===== config.mk =====
export PLATFORM = ihp-sg13g2
export DESIGN_NAME = vec_segment_seq
export DESIGN_NICKNAME = d
export VERILOG_FILES = /design/src/rtl/vecgen_pkg.sv /design/src/rtl/vec_down_timer.sv /design/src/rtl/vec_segment_seq.sv
export SDC_FILE = /design/constraint.sdc
export NUM_CORES = 1
export LEC_CHECK = 0
export BUFFER_PORTS_ARGS = -buffer_cell sg13g2_buf_1
export CORE_MARGIN = 25
export CORE_UTILIZATION = 45
export CTS_CLUSTER_DIAMETER = 60
export DETAILED_ROUTE_END_ITERATION = 6
export PLACE_DENSITY = 0.71
export SLEW_MARGIN = 10
export SYNTH_ARGS = -nofsm -noshare
export SYNTH_HDL_FRONTEND = slang
export SYNTH_SLANG_ARGS = --single-unit
export TNS_END_PERCENT = 10

===== constraint.sdc =====
create_clock -name clk -period 2 [get_ports clk]
set_input_delay 0.2 -clock clk [delete_from_list [all_inputs] [get_ports clk]]
set_output_delay 0.2 -clock clk [all_outputs]
set_load 0.03 [all_outputs]

===== src/rtl/vecgen_pkg.sv =====
// rtl/vecgen_pkg.sv - shared widths and state encoding for the vector generator sequencer
package vecgen_pkg;
    localparam int DV_W         = 12;
    localparam int VEL_SIGN_BIT = 10;
    localparam int VEL_MAG_W    = 10;

    typedef enum logic [1:0] {
        IDLE,
        LOAD,
        RUN,
        SETTLE
    } seq_state_t;
endpackage


===== src/rtl/vec_down_timer.sv =====
// rtl/vec_down_timer.sv - loadable down-counter with registered zero flag, stops at zero
module vec_down_timer #(
    parameter int W = 12
) (
    input  logic         clk,
    input  logic         reset,
    input  logic         load,
    input  logic         enable,
    input  logic [W-1:0] load_value,
    output logic [W-1:0] count,
    output logic         zero
);
    always_ff @(posedge clk or posedge reset) begin
        if (reset) begin
            count <= '0;
            zero  <= 1'b1;
        end else if (load) begin
            count <= load_value;
            zero  <= (load_value == '0);
        end else if (enable && (count != '0)) begin
            count <= count - W'(1);
            zero  <= (count == W'(1));
        end
    end
endmodule


===== src/rtl/vec_segment_seq.sv =====
// rtl/vec_segment_seq.sv - segment sequencer driving load/run/settle strobes of one axis position counter
module vec_segment_seq
    import vecgen_pkg::*;
#(
    parameter int LEN_W         = 12,
    parameter int SETTLE_CYCLES = 4
) (
    input  logic              clk,
    input  logic              reset,
    input  logic              cmd_valid,
    output logic              cmd_ready,
    input  logic [DV_W-1:0]   cmd_pos,
    input  logic [DV_W-1:0]   cmd_vel,
    input  logic [LEN_W-1:0]  cmd_len,
    input  logic              cmd_beam,
    input  logic              halt_req,
    output logic [DV_W-1:0]   dv,
    output logic              go,
    output logic              haltstrobe,
    output logic              timer0,
    output logic              beam_on,
    output logic              busy,
    output logic              seg_done,
    output logic              seg_abort
);
    localparam int SET_W = $clog2(SETTLE_CYCLES + 1);

    seq_state_t       state, state_d;
    logic [DV_W-1:0]  dv_d, vel_q, vel_d;
    logic [LEN_W-1:0] len_q, len_d;
    logic [SET_W-1:0] settle_cnt, settle_d;
    logic             go_d, hs_d, t0_d, beam_d, done_d, abort_d;
    logic             beam_q, beamq_d, abort_q, abortq_d;
    logic             timer_load, timer_en, timer_zero;
    logic [LEN_W-1:0] timer_count;

    assign cmd_ready = (state == IDLE) && !halt_req && !reset;

    vec_down_timer #(.W(LEN_W)) u_run_timer (
        .clk        (clk),
        .reset      (reset),
        .load       (timer_load),
        .enable     (timer_en),
        .load_value (len_q),
        .count      (timer_count),
        .zero       (timer_zero)
    );

    always_comb begin
        state_d    = state;
        dv_d       = dv;
        go_d       = go;
        hs_d       = haltstrobe;
        t0_d       = timer0;
        beam_d     = beam_on;
        done_d     = 1'b0;
        abort_d    = 1'b0;
        vel_d      = vel_q;
        len_d      = len_q;
        beamq_d    = beam_q;
        abortq_d   = abort_q;
        settle_d   = settle_cnt;
        timer_load = 1'b0;
        timer_en   = 1'b0;
        case (state)
            IDLE: begin
                if (cmd_valid && cmd_ready) begin
                    vel_d    = cmd_vel;
                    len_d    = cmd_len;
                    beamq_d  = cmd_beam;
                    abortq_d = 1'b0;
                    dv_d     = cmd_pos;
                    hs_d     = 1'b1;
                    t0_d     = 1'b0;
                    state_d  = LOAD;
                end
            end
            LOAD: begin
                hs_d = 1'b0;
                if (halt_req || (len_q == '0)) begin
                    abortq_d = halt_req;
                    go_d     = 1'b0;
                    t0_d     = 1'b1;
                    settle_d = SET_W'(SETTLE_CYCLES);
                    state_d  = SETTLE;
                end else begin
                    dv_d       = vel_q;
                    go_d       = 1'b1;
                    beam_d     = beam_q;
                    timer_load = 1'b1;
                    state_d    = RUN;
                end
            end
            RUN: begin
                timer_en = 1'b1;
                // halt wins over a coinciding last run cycle
                if (halt_req || (timer_count == LEN_W'(1)) || timer_zero) begin
                    abortq_d = halt_req;
                    go_d     = 1'b0;
                    beam_d   = 1'b0;
                    t0_d     = 1'b1;
                    settle_d = SET_W'(SETTLE_CYCLES);
                    state_d  = SETTLE;
                end
            end
            SETTLE: begin
                if (settle_cnt <= SET_W'(1)) begin
                    state_d = IDLE;
                    done_d  = !abort_q;
                    abort_d = abort_q;
                end else begin
                    settle_d = settle_cnt - SET_W'(1);
                end
            end
            default: state_d = IDLE;
        endcase
    end

    always_ff @(posedge clk or posedge reset) begin
        if (reset) begin
            state      <= IDLE;
            dv         <= '0;
            go         <= 1'b0;
            haltstrobe <= 1'b0;
            timer0     <= 1'b1;
            beam_on    <= 1'b0;
            busy       <= 1'b0;
            seg_done   <= 1'b0;
            seg_abort  <= 1'b0;
            vel_q      <= '0;
            len_q      <= '0;
            beam_q     <= 1'b0;
            abort_q    <= 1'b0;
            settle_cnt <= '0;
        end else begin
            state      <= state_d;
            dv         <= dv_d;
            go         <= go_d;
            haltstrobe <= hs_d;
            timer0     <= t0_d;
            beam_on    <= beam_d;
            busy       <= (state_d != IDLE);
            seg_done   <= done_d;
            seg_abort  <= abort_d;
            vel_q      <= vel_d;
            len_q      <= len_d;
            beam_q     <= beamq_d;
            abort_q    <= abortq_d;
            settle_cnt <= settle_d;
        end
    end
endmodule

# == Yosys cells after proc, flatten, opt, wreduce, memory -nomap -nowiden ==
# Cells that the tools add are included.
# op_classes
n_addsub,2
mul,0
n_div,0
n_lt_le_gt_ge,1
n_eq_ne,9
shift,0
muxes,36
bitwise,0
n_reduce_logical,26
# op_table
op,n
2-to-1 mux 12 bit,4
one-hot mux 12 bit (2 select lines),1
2-to-1 mux 1 bit,18
"equality test 12 x 1 -> 1 bit, second input constant",1
logical NOT 12 bit,1
nonzero test 12 bit,1
"subtractor 12 x 1 -> 12 bit, second input constant",1
2-to-1 mux 3 bit,3
one-hot mux 3 bit (3 select lines),1
"inequality test 2 bit, second input constant",4
one-hot mux 2 bit (4 select lines),1
AND reduction 4 bit,2
nonzero test 2 bit,4
2-to-1 mux 2 bit,3
one-hot mux 1 bit (2 select lines),3
one-hot mux 1 bit (3 select lines),2
AND reduction 2 bit,3
AND reduction 3 bit,2
nonzero test 3 bit,2
"equality test 2 bit, second input constant",2
logical AND 1 bit,4
"less-or-equal comparator 3 x 1 -> 1 bit, second input constant",1
logical NOT 1 bit,3
logical OR 1 bit,3
4 further kinds,4
# totals
regBits,63
latchBits,0
mem_bits_rw,0
mem_bits_ro,0
inputBits,41
elab_cells,90
n_memories,0

# == Logic depth before layout (Yosys ltp) ==
# Gate-level depths: netlist (run 1).
# depth
depth_word,7
ltp_mapped,6
depth_no_buf,5

# == Cells and area by module ==
# From an unflattened synthesis (run 1), not the netlist that was laid out.
# hier_totals
hier_cells,254
hier_area_um2,5434.1
# by_module_without_submodules
mod,instances,cells_each,area_each_um2
vec_segment_seq,1,166,4062.4
vec_down_timer,1,88,1371.6

# == Least setup slack after synthesis (run 1) ==
# OpenSTA, ideal clock, no wires.
# synth_path
kind,flip-flop to flip-flop
from,register state[0]
to,register beam_q
t_arrival_ns,1.301
path_slack_ns,0.582
stages_incl_launch_ff,6
n_path_buf,2
period_less_slack_ns,1.418
cell_sequence,dfrbpq_1 nor4_1 nand2_1 buf_4 buf_2 mux2_1
# synth_via
elab_chain_len,5
# synth_rtl
item,line,text
from (decl),vec_segment_seq.sv:28,"seq_state_t state, state_d;"
from (signal assigned),vec_segment_seq.sv:136,state <= state_d;
logical NOT 2 bit,vec_segment_seq.sv:37,assign cmd_ready = (state == IDLE) && !halt_req && !reset;
logical AND 1 bit (2 in a row),vec_segment_seq.sv:37,
named net cmd_ready,vec_segment_seq.sv:11,"output logic cmd_ready,"
logical AND 1 bit,vec_segment_seq.sv:67,if (cmd_valid && cmd_ready) begin
AND reduction 2 bit (no source line),-,
to (signal assigned),vec_segment_seq.sv:147,beam_q <= beamq_d;
to (decl),vec_segment_seq.sv:33,"logic beam_q, beamq_d, abort_q, abortq_d;"
# The timed path passes the listed nets, and every way through them passes these cells.
# A chain may end at the register's enable or synchronous reset.

# == Worst setup path after layout (run 1) ==
# layout_path
from,register len_q[11]
to,register dv[2]
# layout_via
elab_chain_len,4
# layout_rtl
item,line,text
from (decl),vec_segment_seq.sv:30,"logic [LEN_W-1:0] len_q, len_d;"
from (signal assigned),vec_segment_seq.sv:146,len_q <= len_d;
logical NOT 12 bit,vec_segment_seq.sv:80,if (halt_req || (len_q == '0)) begin
logical OR 1 bit,vec_segment_seq.sv:80,
inequality test 2 bit (no source line),-,
AND reduction 3 bit (no source line),-,
to (signal assigned),vec_segment_seq.sv:137,dv <= dv_d;
to (decl),vec_segment_seq.sv:17,"output logic [DV_W-1:0] dv,"
# No other way between the ends.

==> impl_metrics.yaml, run 1 <==
clock_network:
  htreeDepth: 4
  hold_buffers: 0
  cts_resized: 0
  path_clk_slew_ns: 0.03
  post-cts-setup-buffer-count: 0
  clock_tree.root_cell: "buf_4"
  numCtsBuffers: 17
  cts.sink_count: 63
  clkLatencyLatePin_ns: 0.33
  cts_tree: "built"
  clk_path_buf_depth: 2
detailed_routing:
  wl_per_cell_um: 27.4
  drt_iter0_drc: 111
  wirelength_mm: 9.15
  drc_errors: 0
  dr.pass1.iters: 4
  drtAntennaViolNets: 0
  viasPerCell: 6.03
  vias: 2013
logic_synthesis:
  avgSynthCellArea_um2: 21.4
  synth_area_um2: 5200
  seq_area_frac_synth: 0.594
  yosys_warnings: 1
  synth-seq-cells: 63
  yosysUniqueCellTypes: 29
  syn-num-nets: 284
  syn_inst: 243
setup_path:
  cp_slowest_cell: "nor4_1"
  path_cells: "nor4_1, nand3_1, nand3b_1, and2_1, buf_1, mux2_1"
  cp_slowest_stage_delay_ns: 0.26
  critPathKind: "reg2reg"
  cp.required_ns: 2.21
  path_max_fanout: 8
  crit_path_end_kind: "register"
  cp.arrival_ns: 1.73
  worst_setup_path_start_kind: "register"
pwr:
  power_mw: 4.65
  peakVddDrop_mv: 4.57
  power.leakage_nw: 366
  p_sw_mw: 1.11
  combPwrFrac: 0.224
  power_frac_seq: 0.573
  p_per_area_nw_per_um2: 763
  p_int_mw: 3.53
  p_sw_frac: 0.240
  p_clk_frac: 0.203
global_route:
  grt_start_max_net_pins: 17
  antenna_found_initial: 0
  grt_pass1_wl_mm: 14.4
  grt-ovfl-total: 0
  grt_pass1_vias: 2213
  grtUsageTotal: 0.0533
timing:
  fin_skew_ns: 0.00292
  setup_tns_ns: 0
  hold_viol_final: 0
  fin_crit_ns: 1.52
  fin_crit_sh: 0.762
  fmax_mhz: 656
  drv_fanout: 1
  tightest_slew_ns: 0.287
  whs_ns: 0.0590
  setup_viol: 0
  slew_viol_final: 0
  rsz0062_at_grt: "false"
  slew_headroom: 0.885
run:
  drv_cap: 0
cells_and_area:
  syn_to_final_growth_pct: 17.2
  drive_above_1_share: 0.0629
  final_cell_mix: "buf_1, dfrbpq_1, mux2_1, o21ai_1, buf_8"
  insertedDiodeCount: 0
  final_common_cell: "buf_1"
  nNetsFinal: 376
placement:
  port_buffers: 60
  hpwl_mm: 7.30
  gp_congestion: 0.516
die:
  die_h_um: 157
  die_area_um2: 24800
  fp.dieW_um: 157
  num_rows: 28
  pin_count: 61
  num_tap_cells: 0
  core_area_um2: 11300
  start_util: 0.459
status:
  violations: "fanout limit"
  outcome: "finished with violations"
worst_hold_path:
  hold_class: "in2reg"
worst max-delay path, delay by kind of cell, from the launching register on:
kind,cells,cell delay [ns]
and+or+nand+nor,4,0.77
DFF,1,0.19
buffers and inverters,1,0.24
muxes,1,0.21
cells by family after synthesis:
kind of cell | synth area share
buffers and inverters | 0.0304
DFF | 0.594
AOI/OAI and AO/OA | 0.0624
and+or+nand+nor | 0.134
xor gates and xnor gates | 0.00558
muxes | 0.174
Yosys cell counts:
cell type	number	area, um2
a21o_1	2	25.4
a21oi_1	8	72.6
a221oi_1	1	14.5
a22oi_1	2	21.7
and2_1	4	36.3
and3_1	1	12.7
buf_1	3	21.8
buf_2	2	18.1
buf_4	2	29.0
buf_8	1	23.6
dfrbpq_1	63	3090
inv_1	12	65.3
mux2_1	50	907
nand2_1	15	109
nand2b_1	6	54.4
nand3_1	9	81.6
nand3b_1	4	50.8
nor2_1	10	72.6
nor2b_1	4	36.3
nor3_1	6	54.4
nor3_2	2	32.7
nor4_1	7	76.2
nor4_2	1	21.8
o21ai_1	21	191
or2_1	2	18.1
or2_2	1	10.9
or3_1	1	12.7
or4_1	1	14.5
xnor2_1	2	29.0
path summary, 6_finish.rpt:
path / from / to / slack, ns / cells after the start
max in group asynchronous: reset / u_run_timer.count[7] / 1.28 / 4
setup / recovery: len_q[11] / dv[2] / 0.48 / 6
hold / removal: cmd_len[5] / len_q[5] / 0.06 / 2
hold reg to reg: timer0 / timer0 / 0.29 / 2
min in group asynchronous: reset / state[0] / 0.17 / 2
setup reg to reg: len_q[11] / dv[2] / 0.48 / 6
power groups by stage:
stage	registers (mW)	clock network, mW	logic [mW]
floorplan	2.76	0	0.669
global placement	2.67	0	1.04
detailed placement	2.68	0	1.04
CTS	2.67	0.963	1.05
global route	2.72	1.02	1.16
finish	2.66	0.945	1.04
final cells by class:
cell class | count | area (um2)
fillers | 612 | 5240
flip-flops and latches | 63 | 3090
multi-input cells | 160 | 1960
repair buffers | 81 | 588
clock buffers | 17 | 392
inverters | 12 | 65.3
clock inverters | 1 | 5.44
registers in the layout, summed over array words and instances (netlist names), 2 cells and up:
register and count:
settle_cnt 3, vel_q 12, state 2, dv 12
u_run_timer.count 12, len_q 12
metrics by stage:
step	instance area (um2)	util	worst slack, ns	cells
after floorplan	5200	-	0.488	243
after global placement	5700	0.503	0.503	316
after detailed placement	5700	0.503	0.473	316
after CTS	6090	0.538	0.459	334
after global routing	6090	0.538	0.321	334
final	6090	0.538	0.476	334
routing by layer:
metal | wire, um | up-vias | part of all wire | global-route usage
Metal2 | 4690 | 887 | 0.51 | 0.128
Metal3 | 4320 | 30 | 0.47 | 0.0896
Metal5 | 0 | - | 0 | 0
Metal4 | 133 | 0 | 0.015 | 0
Metal1 | - | 1096 | - | -
(Power assumes the default switching activity.)
==> inputs of run 2 (changes only) <==
--- a/config.mk
+++ b/config.mk
@@ -5,12 +5,13 @@
 export SDC_FILE = /design/constraint.sdc
 export NUM_CORES = 1
 export LEC_CHECK = 0
+export ABC_AREA = 1
 export BUFFER_PORTS_ARGS = -buffer_cell sg13g2_buf_1
 export CORE_MARGIN = 25
 export CORE_UTILIZATION = 45
 export CTS_CLUSTER_DIAMETER = 60
 export DETAILED_ROUTE_END_ITERATION = 6
-export PLACE_DENSITY = 0.71
+export PLACE_DENSITY = 0.72
 export SLEW_MARGIN = 10
 export SYNTH_ARGS = -nofsm -noshare
 export SYNTH_HDL_FRONTEND = slang
==> constraint.sdc (replaced) <==
create_clock -name clk -period 1.38 [get_ports clk]
set_input_delay 0.138 -clock clk [delete_from_list [all_inputs] [get_ports clk]]
set_output_delay 0.138 -clock clk [all_outputs]
set_load 0.03 [all_outputs]
==> run 2 against run 1 <==
Against the previous run: the flow still finishes with violations (fanout limit); global-route usage increased by 0.76 points; maximum frequency increased by 18%; final area increased by 16%; cell count increased by 46%; via count increased by 34%; sequential share of layout area decreased by 7.0 points; first-iteration DRC count increased by 21%; register-to-register slack got worse by 0.39 ns; die area increased by 7.4%; core utilization increased by 3.6 points; synthesized cell count increased by 50%; synthesized area increased by 11%; largest cell class unchanged; highest routed layer unchanged.
==> impl_metrics.yaml, run 2 <==
status:
  outcome: "finished with violations"
  violations: "fanout limit"
die:
  start_util: 0.468
  core_area_um2: 12300
  die_area_um2: 26600
  num_tap_cells: 0
  fp.dieW_um: 163
  pin_count: 61
  die_h_um: 163
  num_rows: 29
global_route:
  grt_pass1_wl_mm: 18.0
  grt_pass1_vias: 2877
  grt-ovfl-total: 0
  grt_start_max_net_pins: 17
  antenna_found_initial: 0
  grtUsageTotal: 0.0609
logic_synthesis:
  netlist.area_leader.share: 0.535
  seq_area_frac_synth: 0.535
  synth_area_um2: 5770
  yosys_warnings: 1
  synthTopCellsByCount: "dfrbpq_1, nor2_1, nand2_1"
  yosysMostFrequentCell: "dfrbpq_1"
  syn-num-nets: 405
  yosysUniqueCellTypes: 25
  synth-seq-cells: 63
  synth_flop_cell: "dfrbpq_1"
  syn_inst: 364
  yosys-top-cells-area: "dfrbpq_1, nor2_1, nand2_1, a21oi_1, inv_1"
  avgSynthCellArea_um2: 15.8
  yosysTopAreaCell: "dfrbpq_1"
setup_path:
  path_cells: "nor2_1, nand2_1, nor2_1, nand2_2, nand3_1, nand2_2, buf_2, nor2_2, a21oi_2"
  path_depth: 9
  path_max_fanout: 8
  worst_setup_path_start_kind: "register"
  cp.required_ns: 1.59
  rr_worst_depth: 9
  critPathKind: "reg2reg"
  crit_family: "simple AND/OR/NAND/NOR gates"
  crit_path_end_kind: "register"
  cp_slowest_cell: "nand3_1"
  cp.arrival_ns: 1.50
  cp_slowest_stage_delay_ns: 0.26
  cp.buffers_inverters: 1
detailed_routing:
  vias: 2704
  wl_per_cell_um: 23.1
  dr.pass1.iters: 4
  drt_iter0_drc: 134
  wl_metal4_um: 252
  wirelength_metal2_mm: 6.01
  wirelength_mm: 11.3
  drc_errors: 0
  routed.top_layer: "Metal4"
  viasPerCell: 5.54
  wl_metal3_mm: 5.00
  drtAntennaViolNets: 0
cells_and_area:
  final_cell_mix: "buf_1, dfrbpq_1, nor2_1, nand2_1"
  insertedDiodeCount: 0
  syn_to_final_growth_pct: 22.5
  fin_util: 0.574
  final_common_cell: "buf_1"
  nNetsFinal: 530
  n_fill_cell: 662
  design_area_um2: 7070
  drive_above_1_share: 0.137
pwr:
  power.leakage_nw: 373
  peakVddDrop_mv: 11.3
  p_per_area_nw_per_um2: 1030
  power_mw: 7.28
clock_network:
  numCtsBuffers: 17
  path_clk_slew_ns: 0.03
  clk_path_buf_depth: 2
  htreeDepth: 4
  cts_tree: "built"
  clkLatencyLatePin_ns: 0.33
  cts.sink_count: 63
  clock_tree.root_cell: "buf_4"
placement:
  port_buffers: 60
  placed_area_um2: 6240
  gp_congestion: 0.519
  pre_cts_ws_ns: 0.0598
  hpwl_mm: 8.67
worst_hold_path:
  min_path_cells: 3
  hold_class: "in2reg"
timing:
  tightest_slew_ns: 0.300
  hold_viol_final: 0
  fin_skew_ns: 0.00518
  fmax_mhz: 776
  slew_viol_final: 0
  fin_crit_sh: 0.934
  fin_crit_ns: 1.29
  timing.final.ws_setup_ns: 0.0913
  setup_tns_ns: 0
  setup_viol: 0
  drv_fanout: 1
  slew_headroom: 0.880
  rsz0062_at_grt: "true"
run:
  drv_cap: 0
-- run 2: worst paths after layout --
path                           from        to  slack (ns)
max                        len_q[4]    dv[10]        0.09
min in group asynchronous     reset  vel_q[1]        0.19
max in group asynchronous     reset  len_q[4]        0.69
max reg2reg                len_q[4]    dv[10]        0.09
min reg2reg                 abort_q  seg_done        0.27
min                        cmd_beam    beam_q       0.009
-- run 2: cell families (layout without fill, tap and decap cells) --
group           count (synthesis)  after routing  share of synthesized area
mux                             8              8                     0.0252
flops                          63             63                      0.535
compound gates                 61             61                      0.107
simple gates                  171            171                      0.244
xor+xnor                        4              4                     0.0101
buf+inv                        57            181                     0.0780
-- run 2: cell type report --
class                           instances  area [um2]  area share
Multi-Input combinational cell        244        2230       0.316
Inverter                               44         258      0.0365
Sequential cell                        63        3090       0.437
Timing Repair Buffer                  119        1090       0.155
Clock inverter                          1        5.44    0.000770
Clock buffer                           17         392      0.0555
-- run 2: routing by layer --
| metal | vias up | track usage |
|---|---|---|
| Metal5 | - | 0 |
| Metal4 | 0 | 0 |
| Metal3 | 47 | 0.0955 |
| Metal2 | 1205 | 0.155 |
| Metal1 | 1452 | - |
-- run 2: power by group --
group / internal, mW / total [mW] / switching [mW]
clock: 0.874 / 1.37 / 0.494
sequential: 3.59 / 3.89 / 0.306
combinational: 0.783 / 2.02 / 1.23
total: 5.24 / 7.28 / 2.03
-- run 2: through the flow --
stage,cells,hold slack [ns]
2_1_floorplan,364,0.242
3_3_place_gp,442,0.261
3_5_place_dp,442,0.267
4_1_cts,481,0.00376
5_1_grt,488,0.00125
6_report,488,0.00891
-- run 2: timing repair --
item	4_1_cts	5_1_grt
hold buffers	21	3
gates resized for setup	0	4
hold endpoints to repair	21	3
setup endpoints to repair	0	16
setup buffers	0	4
-- run 2: worst min-delay path, cell delays in order --
cell     delay [ns]
buf_1          0.05
nor2_1         0.04
a21oi_1        0.04
==> inputs of run 3 (changes only) <==
--- a/config.mk
+++ b/config.mk
@@ -11,6 +11,7 @@
 export CORE_UTILIZATION = 45
 export CTS_CLUSTER_DIAMETER = 60
 export DETAILED_ROUTE_END_ITERATION = 6
+export HOLD_SLACK_MARGIN = 0.08
 export PLACE_DENSITY = 0.72
 export SLEW_MARGIN = 10
 export SYNTH_ARGS = -nofsm -noshare
==> run 3 against run 2 <==
Against the previous run: the run still ends with fanout limit unresolved; register-to-register slack worse by 0.02 ns; worst setup slack worse by 0.017 ns; total power up 0.69%; combinational power up 2%; cell count up 3.1%; worst hold slack better by 0.19 ns; die area unchanged; sequential cell count unchanged; clock power about the same.
==> impl_metrics.yaml, run 3 (same netlist as run 2, synthesis figures left out) <==
setup_path:
  rr_worst_depth: 9
  rr_endpoint: "dv[10]"
  critPathKind: "reg2reg"
  cp.arrival_ns: 1.52
  r2r_start: "len_q[4]"
  crit_path_end_kind: "register"
  cp.required_ns: 1.59
  worst_setup_path_start_kind: "register"
  setup.reg_to_reg.worst_slack_ns: 0.07
  path_max_fanout: 8
timing:
  setup_viol: 0
  rsz0062_at_grt: "true"
  drv_fanout: 1
  fmax_mhz: 766
  slew_headroom: 0.880
  tightest_slew_ns: 0.301
  setup_tns_ns: 0
  fin_skew_ns: 0.00445
  hold_viol_final: 0
  fin_crit_ns: 1.31
  slew_viol_final: 0
  fin_crit_sh: 0.946
placement:
  port_buffers: 60
  post-place-cells: 442
  hpwl_mm: 8.67
  gp_congestion: 0.519
detailed_routing:
  viasPerCell: 5.59
  drtAntennaViolNets: 0
  vias: 2810
  wl_metal3_mm: 5.00
  wl_metal4_um: 336
  wirelength_metal2_mm: 6.53
  wirelength_mm: 11.9
  drt_iter0_drc: 168
  dr.pass1.iters: 4
  drc_errors: 0
  wl_per_cell_um: 23.6
clock_network:
  clk_path_buf_depth: 2
  numCtsBuffers: 17
  clock_tree.root_cell: "buf_4"
  cts_tree: "built"
  path_clk_slew_ns: 0.03
  htreeDepth: 4
  clkLatencyLatePin_ns: 0.33
  cts.sink_count: 63
cells_and_area:
  syn_to_final_growth_pct: 26.8
  final_common_cell: "buf_1"
  insertedDiodeCount: 0
  final_cell_mix: "buf_1, dfrbpq_1, nor2_1, nand2_1"
  nNetsFinal: 545
  drive_above_1_share: 0.133
  final_cells: 503
status:
  violations: "fanout limit"
  outcome: "finished with violations"
die:
  die_h_um: 163
  fp.dieW_um: 163
  start_util: 0.468
  num_tap_cells: 0
  pin_count: 61
  die_area_um2: 26600
  num_rows: 29
  core_area_um2: 12300
global_route:
  grt_pass1_wl_mm: 18.9
  antenna_found_initial: 0
  grtUsageTotal: 0.0642
  grt_pass1_vias: 2958
  grt-ovfl-total: 0
  grt_start_max_net_pins: 17
pwr:
  power_mw: 7.33
  p_per_area_nw_per_um2: 1000
  peakVddDrop_mv: 11.5
  power.leakage_nw: 364
worst_hold_path:
  hold_class: "in2async"
run:
  drv_cap: 0
-- run 3: final cells by class --
type,instances,area (um2)
clock buffers,17,392
flip-flops and latches,63,3090
multi-input cells,244,2230
inverters,44,258
fillers,641,5000
repair buffers,134,1340
clock inverters,1,5.44
-- run 3: where the power goes --
group	internal [mW]	switching [mW]	total, mW
clock network	0.874	0.495	1.37
registers	3.59	0.312	3.90
logic	0.805	1.25	2.06
total	5.27	2.06	7.33
-- run 3: timing repair --
action                                  CTS  global route
setup buffers                             0             4
endpoints found under the hold margin    38             1
gates resized for setup                   0             4
hold buffers                             38             1
endpoints found under the setup margin    0            16
-- run 3: how the worst max path moves through the flow --
stage | slack [ns] | to | cells after the start | from
2_1_floorplan | 0.15 | beam_q | 8 | reset
3_3_place_gp | 0.12 | dv[1] | 9 | len_q[4]
6_report | 0.07 | dv[10] | 9 | len_q[4]
5_1_grt | -0.02 | dv[8] | 9 | len_q[4]
4_1_cts | 0.03 | dv[11] | 9 | len_q[6]
3_5_place_dp | 0.06 | dv[1] | 7 | state[0]
-- run 3: metal layers --
layer,share of wire,GRT usage
Metal5,0,0
Metal4,0.028,0.00326
Metal3,0.42,0.0963
Metal2,0.55,0.166
-- run 3: worst max-delay path, stage by stage (launching register included) --
cell and delay, ns:
dfrbpq_1 0.20, nor2_1 0.06, nand2_1 0.06, nor2_1 0.04
nand2_2 0.05, nand3_1 0.26, nand2_2 0.19, buf_2 0.20
nor2_2 0.06, a21oi_2 0.05
-- run 3: stage by stage --
| step | worst slack, ns | hold WS [ns] | area, um2 | utilization |
|---|---|---|---|---|
| 3_3_place_gp | 0.125 | 0.261 | 6240 | 0.507 |
| 3_5_place_dp | 0.0598 | 0.267 | 6240 | 0.507 |
| 6_report | 0.0747 | 0.199 | 7310 | 0.594 |
| 5_1_grt | -0.0228 | 0.191 | 7310 | 0.594 |
| 2_1_floorplan | 0.149 | 0.242 | 5770 | - |
| 4_1_cts | 0.0322 | 0.0803 | 7260 | 0.590 |
